===== src/rtl/opcodes.sv =====
// picoMIPS opcode encodings shared by the decoder, the program-load encoder and their benches.
`ifndef OPCODES_SV
`define OPCODES_SV
`define NOP  6'b000000
`define ADD  6'b000001
`define ADDI 6'b000010
`define LDI  6'b000011
`endif


===== src/rtl/instr_encoder.sv =====
// picoMIPS program-load encoder: packs handshaked instruction fields into 20-bit words,
// buffers them in a small FIFO and writes them to program memory from address 0.
`include "opcodes.sv"

module instr_encoder #(
  parameter int unsigned PSIZE = 6,
  parameter int unsigned DEPTH = 4
) (
  input  logic             clk,
  input  logic             reset,
  input  logic             start,
  input  logic             in_valid,
  output logic             in_ready,
  input  logic [5:0]       in_opcode,
  input  logic [2:0]       in_rd,
  input  logic [2:0]       in_rs,
  input  logic [7:0]       in_imm,
  input  logic             in_last,
  output logic             pm_we,
  input  logic             pm_ready,
  output logic [PSIZE-1:0] pm_addr,
  output logic [19:0]      pm_wdata,
  output logic             busy,
  output logic             done,
  output logic             ovf,
  output logic             illegal,
  output logic [7:0]       err_count
);

  localparam int unsigned AW = $clog2(DEPTH);
  localparam logic [AW:0]       PTR_ONE  = 1;
  localparam logic [PSIZE-1:0]  ADDR_ONE = 1;

  typedef enum logic [1:0] {IDLE, LOAD, DONE} state_t;

  state_t      state, state_nxt;
  logic [19:0] fifo [DEPTH];
  logic [AW:0] wptr, rptr;
  logic        fifo_full, fifo_empty, one_left;
  logic        push, pop, last_seen, addr_max, session_start;
  logic        is_illegal;
  logic [19:0] enc_word;

  assign fifo_empty    = (wptr == rptr);
  assign fifo_full     = (wptr[AW] != rptr[AW]) && (wptr[AW-1:0] == rptr[AW-1:0]);
  assign one_left      = ((wptr - rptr) == PTR_ONE);
  assign addr_max      = (pm_addr == '1);
  assign session_start = start && (state != LOAD);

  // Fullness comes from registered pointers only, so a same-cycle pop never frees a slot.
  assign in_ready = (state == LOAD) && !fifo_full && !last_seen && !ovf;
  assign push     = in_valid && in_ready;
  assign pm_we    = !fifo_empty && (state == LOAD);
  assign pop      = pm_we && pm_ready;
  assign pm_wdata = pm_we ? fifo[rptr[AW-1:0]] : '0;
  assign busy     = (state == LOAD);
  assign done     = (state == DONE);

  always_comb begin
    enc_word   = {`NOP, 14'd0};
    is_illegal = 1'b0;
    case (in_opcode)
      `NOP:    enc_word = {`NOP, 14'd0};
      `ADD:    enc_word = {`ADD, in_rd, in_rs, 8'h00};
      `ADDI:   enc_word = {`ADDI, in_rd, in_rs, in_imm};
      `LDI:    enc_word = {`LDI, in_rd, 3'd0, in_imm};
      default: is_illegal = 1'b1;
    endcase
  end

  always_comb begin
    state_nxt = state;
    case (state)
      IDLE, DONE: if (start) state_nxt = LOAD;
      LOAD:       if (pop && (addr_max || (last_seen && one_left))) state_nxt = DONE;
      default:    state_nxt = IDLE;
    endcase
  end

  always_ff @(posedge clk) begin
    if (reset) state <= IDLE;
    else       state <= state_nxt;
  end

  always_ff @(posedge clk) begin
    if (push) fifo[wptr[AW-1:0]] <= enc_word;
  end

  always_ff @(posedge clk) begin
    if (reset) begin
      wptr      <= '0;
      rptr      <= '0;
      pm_addr   <= '0;
      ovf       <= 1'b0;
      last_seen <= 1'b0;
      illegal   <= 1'b0;
      err_count <= '0;
    end else begin
      illegal <= 1'b0;
      if (session_start) begin
        wptr      <= '0;
        rptr      <= '0;
        pm_addr   <= '0;
        ovf       <= 1'b0;
        last_seen <= 1'b0;
        err_count <= '0;
      end else if (state == LOAD) begin
        if (push) begin
          wptr <= wptr + PTR_ONE;
          if (in_last) last_seen <= 1'b1;
          if (is_illegal) begin
            illegal <= 1'b1;
            if (err_count != 8'hFF) err_count <= err_count + 8'd1;
          end
        end
        if (pop) begin
          rptr <= rptr + PTR_ONE;
          if (addr_max) begin
            // Overflow discards whatever is still queued, including a word pushed this cycle.
            ovf  <= 1'b1;
            wptr <= '0;
            rptr <= '0;
          end else begin
            pm_addr <= pm_addr + ADDR_ONE;
          end
        end
      end
    end
  end

endmodule


===== config.mk =====
export PLATFORM = ihp-sg13g2
export DESIGN_NAME = instr_encoder
export DESIGN_NICKNAME = d
export VERILOG_FILES = /design/src/rtl/instr_encoder.sv
export VERILOG_INCLUDE_DIRS = /design/src /design/src/rtl
export SDC_FILE = /design/constraint.sdc
export NUM_CORES = 1
export LEC_CHECK = 0
export BUFFER_PORTS_ARGS = -buffer_cell sg13g2_buf_1
export CORE_ASPECT_RATIO = 1.5
export CORE_UTILIZATION = 45
export CTS_CLUSTER_DIAMETER = 200
export DETAILED_ROUTE_END_ITERATION = 8
export PLACE_DENSITY = 0.66
export SYNTH_ARGS = -nofsm -noshare
export SYNTH_HDL_FRONTEND = slang
export SYNTH_SLANG_ARGS = --single-unit
export TNS_END_PERCENT = 30

===== constraint.sdc =====
create_clock -name clk -period 1.3 [get_ports clk]
set_input_delay 0 -clock clk [delete_from_list [all_inputs] [get_ports clk]]
set_output_delay 0 -clock clk [all_outputs]
set_load 0.005 [all_outputs]

===== ihp-sg13g2_excerpts/config.mk =====
# Some lines of ihp-sg13g2/config.mk
# A value set with ?= is a default, which the design's own settings replace.
export DONT_USE_CELLS += \
sg13g2_lgcp_1 \
sg13g2_sighold \
sg13g2_slgcp_1 \
sg13g2_dfrbp_2
export IO_PLACER_V ?= Metal2
export IO_PLACER_H ?= Metal3
export CORE_MARGIN ?= 17.5
export PLACE_DENSITY ?= 0.65
export MIN_ROUTING_LAYER    ?= Metal2
export MAX_ROUTING_LAYER    ?= Metal5

===== ihp-sg13g2_excerpts/tech.lef =====
# Some lines of ihp-sg13g2/lef/sg13g2_tech.lef
LAYER Metal2
  TYPE ROUTING ;
  DIRECTION VERTICAL ;
  PITCH 0.48 ;
  WIDTH 0.20 ;
END Metal2
LAYER Metal3
  TYPE ROUTING ;
  DIRECTION HORIZONTAL ;
  PITCH 0.42 ;
  WIDTH 0.20 ;
END Metal3
LAYER Metal4
  TYPE ROUTING ;
  DIRECTION VERTICAL ;
  PITCH 0.48 ;
  WIDTH 0.20 ;
END Metal4
LAYER Metal5
  TYPE ROUTING ;
  DIRECTION HORIZONTAL ;
  PITCH 0.42 ;
  WIDTH 0.20 ;
END Metal5
# Some lines of ihp-sg13g2/lef/sg13g2_stdcell.lef
SITE CoreSite
  CLASS CORE ;
  SIZE 0.48 BY 3.78 ;
END CoreSite

===== ihp-sg13g2_excerpts/setRC.tcl =====
# Some lines of ihp-sg13g2/setRC.tcl
# kohm/um and pF/um, for estimates until the routed wires are extracted.
set_layer_rc -layer Metal2 -resistance 2.53519E-03 -capacitance 1.69121E-04
set_layer_rc -layer Metal3 -resistance 1.54329E-03 -capacitance 1.82832E-04
set_layer_rc -layer Metal4 -resistance 6.31424E-04 -capacitance 1.66454E-04
set_layer_rc -layer Metal5 -resistance 6.84051E-04 -capacitance 8.57431E-05
set_wire_rc -signal -resistance 2.07259E-03 -capacitance 1.73072E-04
set_wire_rc -clock -resistance 2.48603E-03 -capacitance 1.44812E-04

===== ihp-sg13g2_excerpts/cells.lib =====
/* An excerpt, not the whole library; the values are those that the flow read. It holds, for a
   selection of cell families, the type with the most total area after synthesis of the first run.
   Some cells of the worst setup path after layout of the first run are included. Delay tables are
   given for some arcs of that path, cut to the rows and columns near its slews and loads. Where
   several tables fit an arc's edges, the slowest sets its delay; tables that set no delay on this
   path are left out. Further tables are examples, with their first few index points only.
   Everything else is left out. */
/* ihp-sg13g2/lib/sg13g2_stdcell_typ_1p20V_25C.lib */
library (sg13g2_stdcell_typ_1p20V_25C) {
  delay_model : table_lookup;
  capacitive_load_unit (1,pf);
  leakage_power_unit : "1pW";
  time_unit : "1ns";
  voltage_unit : "1V";
  nom_temperature : 25;
  nom_voltage : 1.2;
  operating_conditions (sg13g2_stdcell_typ_1p20V_25C) {
    process : 1;
    temperature : 25;
    voltage : 1.2;
  }
  power_lut_template (POWER_7x7ds1) {
    variable_1 : input_transition_time;
    variable_2 : total_output_net_capacitance;
  }
  lu_table_template (TIMING_DELAY_7x7ds1) {
    variable_1 : input_net_transition;
    variable_2 : total_output_net_capacitance;
  }
  power_lut_template (passive_POWER_7x1ds1) {
    variable_1 : input_transition_time;
  }
  cell (sg13g2_buf_4) {
    area : 14.5152;
    pin (X) {
      direction : "output";
      function : "A";
      timing () {
        related_pin : "A";
        timing_sense : positive_unate;
        timing_type : combinational;
        cell_fall (TIMING_DELAY_7x7ds1) {
          index_1 ("0.0186, 0.0966");
          index_2 ("0.001, 0.0936, 0.156");
          values ( \
            "0.0624446, 0.126646, 0.162059", \
            "0.0998451, 0.165055, 0.200625" \
          );
        }
      }
    }
    pin (A) {
      direction : "input";
      capacitance : 0.00370215;
    }
  }
  cell (sg13g2_dfrbpq_1) {
    area : 48.9888;
    cell_leakage_power : 510.516;
    pin (Q) {
      direction : "output";
      function : "IQ";
    }
    pin (CLK) {
      direction : "input";
      capacitance : 0.00276968;
      internal_power () {
        rise_power (passive_POWER_7x1ds1) {
          index_1 ("0.0186, 0.0966, 0.174");
          values ( \
            "0.0110468, 0.0106605, 0.0106869" \
          );
        }
      }
    }
    pin (D) {
      direction : "input";
      capacitance : 0.00141962;
    }
    pin (RESET_B) {
      direction : "input";
      capacitance : 0.00508666;
    }
    ff (IQ,IQN) {
      clear : "RESET_B'";
      clocked_on : "CLK";
      next_state : "D";
    }
  }
  cell (sg13g2_mux4_1) {
    area : 38.1024;
    cell_leakage_power : 464.975;
    pin (X) {
      direction : "output";
      function : "(A0*(!S0*!S1))+(A1*(S0*!S1))+(A2*(!S0*S1))+(A3*(S0*S1))";
      internal_power () {
        related_pin : "S1";
        rise_power (POWER_7x7ds1) {
          index_1 ("0.0186, 0.0966, 0.174");
          index_2 ("0.001, 0.0234");
          values ( \
            "0.00743647, 0.00773567", \
            "0.00772987, 0.00809227", \
            "0.00800182, 0.00827592" \
          );
        }
      }
    }
    pin (A0) {
      direction : "input";
      capacitance : 0.0027824;
    }
    pin (A1) {
      direction : "input";
      capacitance : 0.00275974;
    }
    pin (A2) {
      direction : "input";
      capacitance : 0.00278105;
    }
    pin (A3) {
      direction : "input";
      capacitance : 0.00284281;
    }
    pin (S0) {
      direction : "input";
      capacitance : 0.00824878;
    }
    pin (S1) {
      direction : "input";
      capacitance : 0.00501805;
    }
  }
  cell (sg13g2_nand2_1) {
    area : 7.2576;
    cell_leakage_power : 81.2456;
    pin (Y) {
      direction : "output";
      function : "!(A*B)";
    }
    pin (A) {
      direction : "input";
      capacitance : 0.00288593;
    }
    pin (B) {
      direction : "input";
      capacitance : 0.00297812;
    }
  }
  cell (sg13g2_nand4_1) {
    area : 10.8864;
    pin (Y) {
      direction : "output";
      function : "!(A*B*C*D)";
      timing () {
        related_pin : "C";
        timing_sense : negative_unate;
        timing_type : combinational;
        cell_fall (TIMING_DELAY_7x7ds1) {
          index_1 ("0.0186, 0.0966, 0.174");
          index_2 ("0.001, 0.0234");
          values ( \
            "0.0791897, 0.257114", \
            "0.10484, 0.287102", \
            "0.122763, 0.31317" \
          );
        }
      }
    }
    pin (A) {
      direction : "input";
      capacitance : 0.00287103;
    }
    pin (B) {
      direction : "input";
      capacitance : 0.00301034;
    }
    pin (C) {
      direction : "input";
      capacitance : 0.00302907;
    }
    pin (D) {
      direction : "input";
      capacitance : 0.00299934;
    }
  }
  cell (sg13g2_o21ai_1) {
    area : 9.072;
    cell_leakage_power : 126.64;
    pin (Y) {
      direction : "output";
      function : "!((A1+A2)*B1)";
      timing () {
        related_pin : "B1";
        timing_sense : negative_unate;
        timing_type : combinational;
        when : "(!A1 * A2)";
        cell_fall (TIMING_DELAY_7x7ds1) {
          index_1 ("0.0186, 0.0966");
          index_2 ("0.001, 0.0234");
          values ( \
            "0.0305325, 0.125421", \
            "0.0513187, 0.164905" \
          );
        }
      }
    }
    pin (A1) {
      direction : "input";
      capacitance : 0.00337155;
    }
    pin (A2) {
      direction : "input";
      capacitance : 0.0033406;
    }
    pin (B1) {
      direction : "input";
      capacitance : 0.00320963;
    }
  }
  cell (sg13g2_or3_2) {
    area : 14.5152;
    pin (X) {
      direction : "output";
      function : "(A+B+C)";
      timing () {
        related_pin : "B";
        timing_sense : positive_unate;
        timing_type : combinational;
        cell_rise (TIMING_DELAY_7x7ds1) {
          index_1 ("0.0966, 0.174");
          index_2 ("0.001, 0.0468");
          values ( \
            "0.114122, 0.187619", \
            "0.143737, 0.219537" \
          );
        }
      }
    }
    pin (A) {
      direction : "input";
      capacitance : 0.00258569;
    }
    pin (B) {
      direction : "input";
      capacitance : 0.00252154;
    }
    pin (C) {
      direction : "input";
      capacitance : 0.00239671;
    }
  }
  cell (sg13g2_xor2_1) {
    area : 14.5152;
    pin (X) {
      direction : "output";
      function : "(A^B)";
      timing () {
        related_pin : "B";
        timing_sense : positive_unate;
        timing_type : combinational;
        when : "!A";
        cell_rise (TIMING_DELAY_7x7ds1) {
          index_1 ("0.0186, 0.0966, 0.174");
          index_2 ("0.001, 0.0234");
          values ( \
            "0.0748588, 0.203347", \
            "0.106176, 0.236836", \
            "0.127468, 0.258204" \
          );
        }
      }
    }
    pin (A) {
      direction : "input";
      capacitance : 0.00574527;
    }
    pin (B) {
      direction : "input";
      capacitance : 0.00513561;
    }
  }
}

=== Use of the excerpt's cells after synthesis of the first run ===
{| class="wikitable"
|+ Instances and area
! cell !! number !! total area (µm²)
|-
| dfrbpq_1 || 91 || 4458.0
|-
| mux4_1 || 16 || 609.6
|-
| nand2_1 || 81 || 587.9
|-
| o21ai_1 || 62 || 562.5
|-
| buf_4 || 12 || 174.2
|-
| xor2_1 || 4 || 58.1
|-
| nand4_1 || 5 || 54.4
|-
| or3_2 || 1 || 14.5
|-
| types not in the excerpt (31) || 162 || 1663.8
|-
| total || 434 || 8182.9
|}

=== Worst setup path after layout of the first run, arc by arc ===
Extracted parasitics: loads include the wires, and delays are computed at the effective capacitance, not at the whole load.

* Path kind: reg-to-reg
* Clock arrival at the launching flip-flop: 0.2902 ns

{| class="wikitable"
|+ Arc by arc
! cell !! timing arc !! edges !! input wire delay (ns) !! slew at the input (ns) !! output load (pF) !! arc delay (ns)
|-
| dfrbpq_2 || CLK -> Q || rise -> rise || 0.0000 || 0.0288 || 0.0218 || 0.2048
|-
| xor2_1 || B -> X || rise -> rise || 0.0005 || 0.0563 || 0.0147 || 0.1689
|-
| or3_2 || B -> X || rise -> rise || 0.0002 || 0.1448 || 0.0240 || 0.1701
|-
| nand4_1 || C -> Y || rise -> fall || 0.0002 || 0.0631 || 0.0070 || 0.1420
|-
| buf_1 || A -> X || fall -> fall || 0.0001 || 0.1215 || 0.0052 || 0.1025
|-
| buf_4 || A -> X || fall -> fall || 0.0001 || 0.0289 || 0.0447 || 0.0973
|-
| buf_2 || A -> X || fall -> fall || 0.0011 || 0.0478 || 0.0373 || 0.1234
|-
| nand2_1 || B -> Y || fall -> rise || 0.0007 || 0.0696 || 0.0064 || 0.0615
|-
| o21ai_1 || B1 -> Y || rise -> fall || 0.0001 || 0.0473 || 0.0037 || 0.0505
|}

* Arrival time: 1.4141 ns
* Required time: 1.4717 ns
* Path slack: 0.0576 ns

==> flow_metrics.tcl, run 1 <==
set metrics [dict create \
    status "finished, violations left" \
    post-route-min-period_ns 1.24 \
    relSlewSlack_pct 89.2 \
    worstPathArrival_ns 1.41 \
    cts_root_buf "buf_8" \
    synth_area_um2 8180 \
    setup_viol 0 \
    critical_path_class "reg -> reg" \
    grt_usage_pct 6.98 \
    skew_ns 0.00318 \
    slowest_delay_ns 0.20 \
    worstMarginPinSlew_ns 0.270 \
    fin_hold_ws_ns 0.0494 \
    worst_setup_path_start_kind "register" \
    path_delay_family "simple AND/OR/NAND/NOR gates" \
    crit_chain "xor2_1 > or3_2 > nand4_1 > buf_1 > buf_4 > buf_2 > nand2_1 > o21ai_1" \
    clk_latency_ns 0.29 \
    max_cap_viol_count 0 \
    grt_start_max_net_pins 17 \
    fin_area_um2 10500 \
    slowest_stage "dfrbpq_2" \
    rsz0062_at_grt "yes" \
    wl_metal4_um 417 \
    syn_inst 434 \
    coreArea_um2 17800 \
    ys_types 39 \
    numCtsBuffers 17 \
    critical_path_required_ns 1.47 \
    final_hold_viol_count 0 \
    power.density_nw_per_um2 641 \
    maxSlewViolCount 0 \
    vias 3528 \
    fmax_ghz 0.805 \
    mostFrequentLayoutCells "buf_1, tiehi, dfrbpq_1" \
    antenna_found_initial 0 \
    drc 0 \
    die_x_um 145 \
    grt_overflow 0 \
    drv_fanout 1 \
    clock_sinks 91 \
    wirelength_um 14500 \
    postSynthAreaPerCell_um2 18.9 \
    dieArea_um2 29000 \
    violations "fanout limit" \
    cp_max_fo 8 \
    cts_tree "built" \
    drtIter0Drc 185 \
    portBuffers 61 \
    synth_area_leaders "dfrbpq_1, mux4_1, nand2_1" \
    grt_pass1_vias 3642 \
    cts_max_path_buffers 2 \
    die_y_um 200 \
    min_path_type "in -> reg" \
    ys_seq_area_share_pct 54.5 \
    vias_per_cell 5.43 \
    mostFrequentLayoutCell "buf_1" \
    metal3_length_um 5800 \
    crit_buf_inv 3 \
    end_kind "register" \
    wl_metal2_um 8290 \
    initial_core_util_pct 46.0 \
    grt_pass1_wl_um 22600 \
    antenna_cells 0 \
    min_period_over_period_pct 95.6 \
    ant_nets 0 \
    num_rows 43 \
    yosys.area.top_type "dfrbpq_1" \
    wl_per_cell_um 22.3 \
    p_leak_nw 512 \
    first_pass_iters 4 \
    io_pins 66 \
    final_layout_size_suffix_gt1_share_pct 8.46 \
    finalNetCount 673 \
    ys_ff_latch 91 \
    dpl_cell_area_um2 9230 \
    synth_top_cell_area_share_pct 54.5 \
    tap_cells 0 \
    yosys_warnings 1 \
    areaGrowthSynthToFinish_pct 28.4 \
    top_layer_used "Metal4" \
    clkSlewWorstSetupHoldPaths_ns 0.03 \
    hpwl_um 11200 \
    cts.htree.levels 4 \
    ir_drop_v 0.00807 \
    gp_congestion 0.482 \
]
## sequential cells by signal, indices dropped and copies added (netlist names), named ones only
register	flops
last_seen	1
ovf	1
rptr	3
illegal	1
fifo	64
wptr	3
state	2
pm_addr	6
err_count	8
## tightest hold or removal path, stage by stage
cell and delay [ns]:
buf_1 0.06, nand2_2 0.08, nor3_1 0.06, xnor2_1 0.07
nor2_1 0.04
## cell families after synthesis
family / Yosys count / synth area share (%)
AOI/OAI and AO/OA: 78 / 8.96
xor gates and xnor gates: 17 / 3.02
buffers and inverters: 44 / 5.85
DFF: 91 / 54.5
muxes: 22 / 8.80
other: 2 / 0.177
and+or+nand+nor: 180 / 18.7
## report_power, final
part	switching, mW	internal (mW)
clock network	0.826	1.85
registers	0.0112	3.83
logic	0.122	0.0980
## metal layers
metal	track usage, %	up-vias
Metal1	-	1903
Metal2	19.1	1566
Metal3	9.84	59
Metal4	0.307	0
Metal5	0	-
## cells in the mapped netlist, drive strengths merged
cell type / instances
a21o: 4
a21oi: 11
a221oi: 1
and2: 25
and3: 2
and4: 4
buf: 35
dfrbpq: 91
inv: 9
mux2: 6
mux4: 16
nand2: 82
nand2b: 4
nand3: 8
nand4: 5
nor2: 25
nor2b: 3
nor3: 10
nor4: 8
o21ai: 62
or2: 2
or3: 1
or4: 1
tiehi: 1
tielo: 1
xnor2: 13
xor2: 4
## worst paths after layout
check | from | endpoint | slack (ns) | cells past startpoint
worst min-delay path | pm_ready | register | 0.05 | 5
worst max register to register | rptr[0] | fifo[2][4] | 0.06 | 8
worst max-delay path | rptr[0] | fifo[2][4] | 0.06 | 8
worst min register to register | fifo[1][12] | fifo[1][12] | 0.28 | 2
## per-stage QoR
step / total power, mW / utilization (%) / setup slack [ns] / setup TNS (ns) / std cells
after floorplan: 4.00 / - / 0.131 / 0 / 527
after global placement: 4.04 / 51.9 / 0.0648 / 0 / 591
after detailed placement: 4.04 / 51.9 / 0.0471 / 0 / 591
after CTS: 6.78 / 58.4 / 0.0159 / 0 / 638
after global routing: 6.92 / 59.1 / -0.0378 / -0.249 / 650
final: 6.74 / 59.1 / 0.0576 / 0 / 650
## layout make-up
cell class,instances,area [um2]
Inverter,9,50.8
Clock inverter,5,27.2
Clock buffer,17,749
Sequential cell,91,4470
Timing Repair Buffer,136,1280
Tie cell,95,689
Multi-Input combinational cell,297,3250
Fill cell,942,7280
## what timing repair did
item                       4_1_cts  5_1_grt
hold endpoints to repair        64        0
resized for setup                0        9
setup endpoints to repair       12       72
hold buffers                    19        0
setup buffers                    6       12
pin swaps                        5       10
No activity file was read; power rests on OpenSTA's default activity.
==> run 2: changes to the inputs <==
--- a/config.mk
+++ b/config.mk
@@ -6,8 +6,8 @@
 export SDC_FILE = /design/constraint.sdc
 export NUM_CORES = 1
 export LEC_CHECK = 0
+export ABC_AREA = 1
 export BUFFER_PORTS_ARGS = -buffer_cell sg13g2_buf_1
-export CORE_ASPECT_RATIO = 1.5
 export CORE_UTILIZATION = 45
 export CTS_CLUSTER_DIAMETER = 200
 export DETAILED_ROUTE_END_ITERATION = 8
==> run 2 against run 1 <==
  * The run still ends with fanout limit unresolved
  * Critical path type unchanged
  * Non-clock buffer count is 29 higher
  * Via count grew 18%
  * Setup slack lost 0.048 ns
  * Largest power group unchanged
==> flow_metrics.tcl, run 2 <==
set metrics [dict create \
    setup_slack_ns 0.00980 \
    ys_types 28 \
    use_metal4_pct 0.119 \
    wl_per_cell_um 19.2 \
    power.total_mw 6.10 \
    synth-simple-area-share_pct 21.7 \
    worstMarginPinSlew_ns 0.246 \
    tap_cells 0 \
    vias 4151 \
    power.density_nw_per_um2 547 \
    synth.top_cells.by_count "dfrbpq_1, inv_1, nor2_1, nand2_1, a21oi_1" \
    largest_register_ff_count 64 \
    gp_congestion 0.516 \
    numCtsBuffers 17 \
    ir_drop_v 0.0174 \
    worstPathArrival_ns 1.50 \
    first_pass_iters 6 \
    yosys_warnings 1 \
    io_pins 66 \
    fin_area_um2 11100 \
    cp_max_fo 3 \
    r2r_end "rptr[2]" \
    syn_inst 585 \
    clkSlewWorstSetupHoldPaths_ns 0.03 \
    die_y_um 174 \
    slowest_delay_ns 0.20 \
    rsz0062_at_grt "yes" \
    mostFrequentLayoutCells "buf_1, tiehi, inv_1" \
    drc 0 \
    synth_top_cell_area_share_pct 51.6 \
    mostFrequentLayoutCell "buf_1" \
    critical_path_required_ns 1.51 \
    grt_start_max_net_pins 17 \
    critical_path_class "reg -> reg" \
    postSynthAreaPerCell_um2 14.8 \
    tns_ns 0 \
    yosys.area.top_type "dfrbpq_1" \
    drtIter0Drc 170 \
    antenna_cells 0 \
    min_period_over_period_pct 99.2 \
    grt_util_metal2_pct 18.1 \
    setup_viol 0 \
    clk_latency_ns 0.34 \
    drv_fanout 1 \
    final_util_pct 59.3 \
    ys_seq_area_share_pct 51.6 \
    fmax_ghz 0.775 \
    coreArea_um2 18800 \
    post-route-min-period_ns 1.29 \
    p_leak_nw 536 \
    num_rows 36 \
    cp_common_cell "buf_1" \
    cts_max_path_buffers 2 \
    ys.flop_type "dfrbpq_1" \
    skew_ns 0.00413 \
    finalNetCount 851 \
    wirelength_um 15900 \
    final_layout_size_suffix_gt1_share_pct 14.9 \
    grt_overflow 0 \
    grt_usage_pct 7.18 \
    synth_area_um2 8640 \
    synth_comb_area_leader "simple AND/OR/NAND/NOR gates" \
    dpl_cell_area_um2 9810 \
    yosys.cell_count.top_type "dfrbpq_1" \
    relSlewSlack_pct 90.2 \
    crit_end "rptr[2]" \
    crit_path_start "rptr[2]" \
    ant_nets 0 \
    worst_setup_path_start_kind "register" \
    rrSetupSlack_ns 0.01 \
    pre_cts_ws_ns -0.0198 \
    vias_per_cell 5.01 \
    maxSlewViolCount 0 \
    slowest_stage "dfrbpq_2" \
    grt_pass1_vias 4264 \
    min_path_type "in -> reg" \
    max_cap_viol_count 0 \
    ff2ff_path_depth 14 \
    antenna_found_initial 0 \
    final_hold_viol_count 0 \
    die_x_um 174 \
    synth_area_leaders "dfrbpq_1, a21oi_1, nor2_1" \
    grt_util_metal3_pct 11.3 \
    cts.htree.levels 4 \
    ys_ff_latch 91 \
    cts_root_buf "buf_4" \
    synth_xor_area_share_pct 1.18 \
    portBuffers 61 \
    hpwl_um 12100 \
    status "finished, violations left" \
    dieArea_um2 30100 \
    synth-compound-area-share_pct 14.0 \
    areaGrowthSynthToFinish_pct 29.1 \
    synthMuxAreaShare_pct 0.840 \
    r2r-start "rptr[2]" \
    violations "fanout limit" \
    crit_chain "buf_1 > buf_1 > buf_1 > buf_1 > buf_1 > buf_1 > buf_1 > buf_1 > buf_1 > buf_1 > buf_1 > xnor2_1 > nand3_1 > a21oi_1" \
    clock_sinks 91 \
    gr-max-usage-layer "Metal2" \
    cts_tree "built" \
    grt_pass1_wl_um 25400 \
    initial_core_util_pct 45.9 \
    end_kind "register" \
]
run 2: cell types whose count changed after synthesis, moves of 5 or more:
cell	previous run	this run
xnor2_1	13	3
inv_1	8	81
nor4_1	8	0
a22oi_1	0	17
a21oi_1	10	70
nor2_1	24	78
and2_1	25	1
nand2_2	1	17
nor2b_1	3	19
nand2_1	81	73
o21ai_1	62	43
buf_1	11	16
nand2b_1	3	9
mux4_1	16	0
run 2: repair_timing:
item                                    in CTS  in global routing
pin swaps                                    2                 18
gates resized for setup                     15                 73
endpoints found under the hold margin       72                  0
setup buffers                                2                 26
hold buffers                                19                  0
endpoints found under the setup margin      42                 91
run 2: worst max-delay path, delay by kind of cell (launching register included):
kind	cells	cell delay (ns)
flip-flops	1	0.20
buffers and inverters	11	0.73
AND/OR/NAND/NOR	1	0.08
AO/OA/AOI/OAI	1	0.07
XOR/XNOR	1	0.09
run 2: power breakdown:
part | internal, mW | switching [mW] | total (mW)
Clock | 0.939 | 0.690 | 1.63
Sequential | 3.96 | 0.0384 | 4.00
Combinational | 0.213 | 0.262 | 0.475
run 2: metal layers:
layer,part of all wire (%),vias to the layer above,wire length (um)
Metal3,42,57,6750
Metal4,2.4,0,383
Metal1,-,2312,-
Metal5,0,-,0
Metal2,55,1782,8800
run 2: area by class of cell:
| class | count | area [um2] |
|---|---|---|
| Multi-Input combinational cell | 370 | 3360 |
| Sequential cell | 91 | 4470 |
| Timing Repair Buffer | 165 | 1730 |
| Fill cell | 1035 | 7660 |
| Inverter | 85 | 479 |
| Clock buffer | 17 | 392 |
| Clock inverter | 5 | 27.2 |
| Tie cell | 95 | 689 |
run 2: worst min path at each step:
stage / cells past startpoint / end / from
4_1_cts: 6 / fifo[1][15] / in_opcode[1]
3_3_place_gp: 2 / state[0] / reset
6_report: 6 / fifo[1][15] / in_opcode[1]
3_5_place_dp: 2 / state[0] / reset
5_1_grt: 6 / fifo[1][15] / in_opcode[1]
2_1_floorplan: 1 / state[0] / reset
run 2: metrics by stage:
stage / instances / hold slack [ns]
2_1_floorplan: 678 / 0.0527
3_3_place_gp: 759 / 0.133
3_5_place_dp: 759 / 0.149
4_1_cts: 802 / 0.0198
5_1_grt: 828 / 0.0349
6_report: 828 / 0.0424
run 2: cells by family (layout without fill, tap and decap cells):
| family | count (synthesis) | after routing |
|---|---|---|
| XOR/XNOR | 7 | 7 |
| other | 2 | 95 |
| buffers and inverters | 122 | 272 |
| AND/OR/NAND/NOR | 229 | 229 |
| multiplexers | 4 | 4 |
| AO/OA/AOI/OAI | 130 | 130 |
| flip-flops | 91 | 91 |
==> run 3: changes to the inputs <==
--- a/config.mk
+++ b/config.mk
@@ -8,6 +8,7 @@
 export LEC_CHECK = 0
 export ABC_AREA = 1
 export BUFFER_PORTS_ARGS = -buffer_cell sg13g2_buf_1
+export CORE_MARGIN = 22
 export CORE_UTILIZATION = 45
 export CTS_CLUSTER_DIAMETER = 200
 export DETAILED_ROUTE_END_ITERATION = 8
==> run 3 against run 2 <==
  * The flow finishes with violations (fanout limit, setup timing)
  * Non-clock buffer count fell by 4
  * Via count up 0.92%
  * Clock skew about the same
  * Critical path depth decreased by 2
  * Clock power about the same
  * Register-to-register slack got worse by 0.02 ns
  * Die area is 11% higher
  * Flip-flop and latch count is the same
  * Utilization is 1.1 points higher
  * Clock-buffer cell count is the same
  * Critical path type unchanged
  * Critical endpoint is now fifo[0][4]
==> flow_metrics.tcl, run 3 (synthesis results as in run 2) <==
set metrics [dict create \
    coreArea_um2 18800 \
    drtIter0Drc 149 \
    grt_overflow 0 \
    min_path_type "in -> reg" \
    end_kind "register" \
    violations "fanout limit, setup timing" \
    intPower_mw 5.13 \
    p_leak_nw 534 \
    worstMarginPinSlew_ns 0.273 \
    drc 0 \
    vias 4189 \
    die_y_um 183 \
    cp_max_fo 7 \
    numCtsBuffers 17 \
    swShare_pct 16.6 \
    clk_latency_ns 0.33 \
    worstPathArrival_ns 1.52 \
    wirelength_um 16400 \
    num-fill-cells 1001 \
    grt_pass1_vias 4325 \
    critical_path_required_ns 1.52 \
    io_pins 66 \
    seqCellArea_um2 4470 \
    antenna_cells 0 \
    worstHoldStart "in_opcode[1]" \
    pwr-share-seq_pct 65.0 \
    status "finished, violations left" \
    maxSlewViolCount 0 \
    fmax_ghz 0.766 \
    r2r-start "rptr[0]" \
    dp.cells 758 \
    relSlewSlack_pct 89.1 \
    setup_slack_ns -0.00576 \
    cts_root_buf "buf_4" \
    initial_core_util_pct 45.9 \
    largest_register_ff_count 64 \
    gp_congestion 0.521 \
    grt_usage_pct 6.75 \
    worst_setup_path_start_kind "register" \
    power.total_mw 6.15 \
    dpl_cell_area_um2 9770 \
    grt_start_max_net_pins 17 \
    portBuffers 61 \
    clock_sinks 91 \
    power.density_nw_per_um2 542 \
    finalNetCount 847 \
    grt_pass1_wl_um 26000 \
    first_pass_iters 4 \
    cts_tree "built" \
    dieArea_um2 33300 \
    tap_cells 0 \
    setup_viol 2 \
    clkSlewWorstSetupHoldPaths_ns 0.04 \
    skew_ns 0.00446 \
    cts_max_path_buffers 2 \
    wl_per_cell_um 19.9 \
    clkPwrFrac_pct 26.6 \
    die_x_um 183 \
    mostFrequentLayoutCell "buf_1" \
    cts.htree.levels 4 \
    final_hold_viol_count 0 \
    critical_path_class "reg -> reg" \
    hpwl_um 12600 \
    vias_per_cell 5.08 \
    final_layout_size_suffix_gt1_share_pct 18.7 \
    post-route-min-period_ns 1.31 \
    drv_fanout 1 \
    fin_area_um2 11300 \
    areaGrowthSynthToFinish_pct 31.4 \
    ir_drop_v 0.00438 \
    num_rows 36 \
    combinationalPowerShare_pct 8.4 \
    mostFrequentLayoutCells "buf_1, tiehi, dfrbpq_1" \
    multi_input_area_um2 3490 \
    switchingPower_mw 1.02 \
    ant_nets 0 \
    fin_cells 824 \
    max_cap_viol_count 0 \
    crit_path_start "rptr[0]" \
    min_period_over_period_pct 100 \
    antenna_found_initial 0 \
    rsz0062_at_grt "yes" \
]
-- run 3: cell count changes in the layout (fill, tap and decap cells not counted), moves of 4 or more --
cell     change
a21oi_1      -9
a21oi_2      +9
buf_1        -5
buf_2        +4
buf_4        -8
nor2_1      -17
nor2_2      +17
-- run 3: through the flow --
step / setup TNS, ns / setup WS (ns) / utilization (%) / hold slack, ns
global placement: 0 / 0.0198 / 51.9 / 0.132
global route: -2.85 / -0.0876 / 60.3 / 0.0705
detailed placement: -0.847 / -0.0689 / 51.9 / 0.156
finish: -0.00726 / -0.00576 / 60.3 / 0.0579
floorplan: 0 / 0.146 / - / 0.0527
CTS: -0.0970 / -0.0159 / 57.7 / -0.216
-- run 3: power by group through the flow --
stage / logic (mW) / registers [mW] / clock network, mW
after global placement: 0.398 / 4.03 / 0
after CTS: 0.463 / 4.00 / 1.68
after floorplan: 0.311 / 4.02 / 0
after global routing: 0.579 / 4.01 / 1.78
after detailed placement: 0.409 / 4.04 / 0
final: 0.516 / 4.00 / 1.63
-- run 3: layout make-up --
cell class                      instances  area share [%]
Multi-Input combinational cell        370            30.7
Timing Repair Buffer                  161            15.7
Clock buffer                           17            3.45
Tie cell                               95            6.08
Sequential cell                        91            39.4
Clock inverter                          5           0.240
Inverter                               85            4.45
-- run 3: per-layer routing --
| layer | track usage, % | routed length [um] | up-vias |
|---|---|---|---|
| Metal2 | 17.0 | 8980 | 1844 |
| Metal5 | 0 | 30 | - |
| Metal3 | 10.7 | 7120 | 39 |
| Metal4 | 0 | 288 | 2 |
| Metal1 | - | - | 2304 |
-- run 3: worst max-delay path, stage by stage (launching register included) --
cell	delay [ns]
dfrbpq_2	0.20
inv_4	0.03
nor2_2	0.06
inv_2	0.04
nand3_1	0.06
buf_1	0.09
nor2b_2	0.04
nor3_2	0.16
nand3b_1	0.18
buf_8	0.14
buf_2	0.10
nor2_1	0.06
a21oi_1	0.04
-- run 3: final timing paths --
path                            slack, ns     endpoint  depth (start not counted)
worst min register to register       0.29   fifo[3][5]                          2
worst max-delay path               -0.006   fifo[0][4]                         12
worst max register to register     -0.006   fifo[0][4]                         12
worst min-delay path                 0.06  fifo[1][15]                          6
-- run 3: repair_timing --
item | in CTS | in global routing
gates cloned | 0 | 0
setup endpoints to repair | 48 | 94
hold buffers | 17 | 2
setup buffers | 18 | 10
endpoints found under the hold margin | 73 | 1
pin swaps | 9 | 20
gates resized for setup | 52 | 80
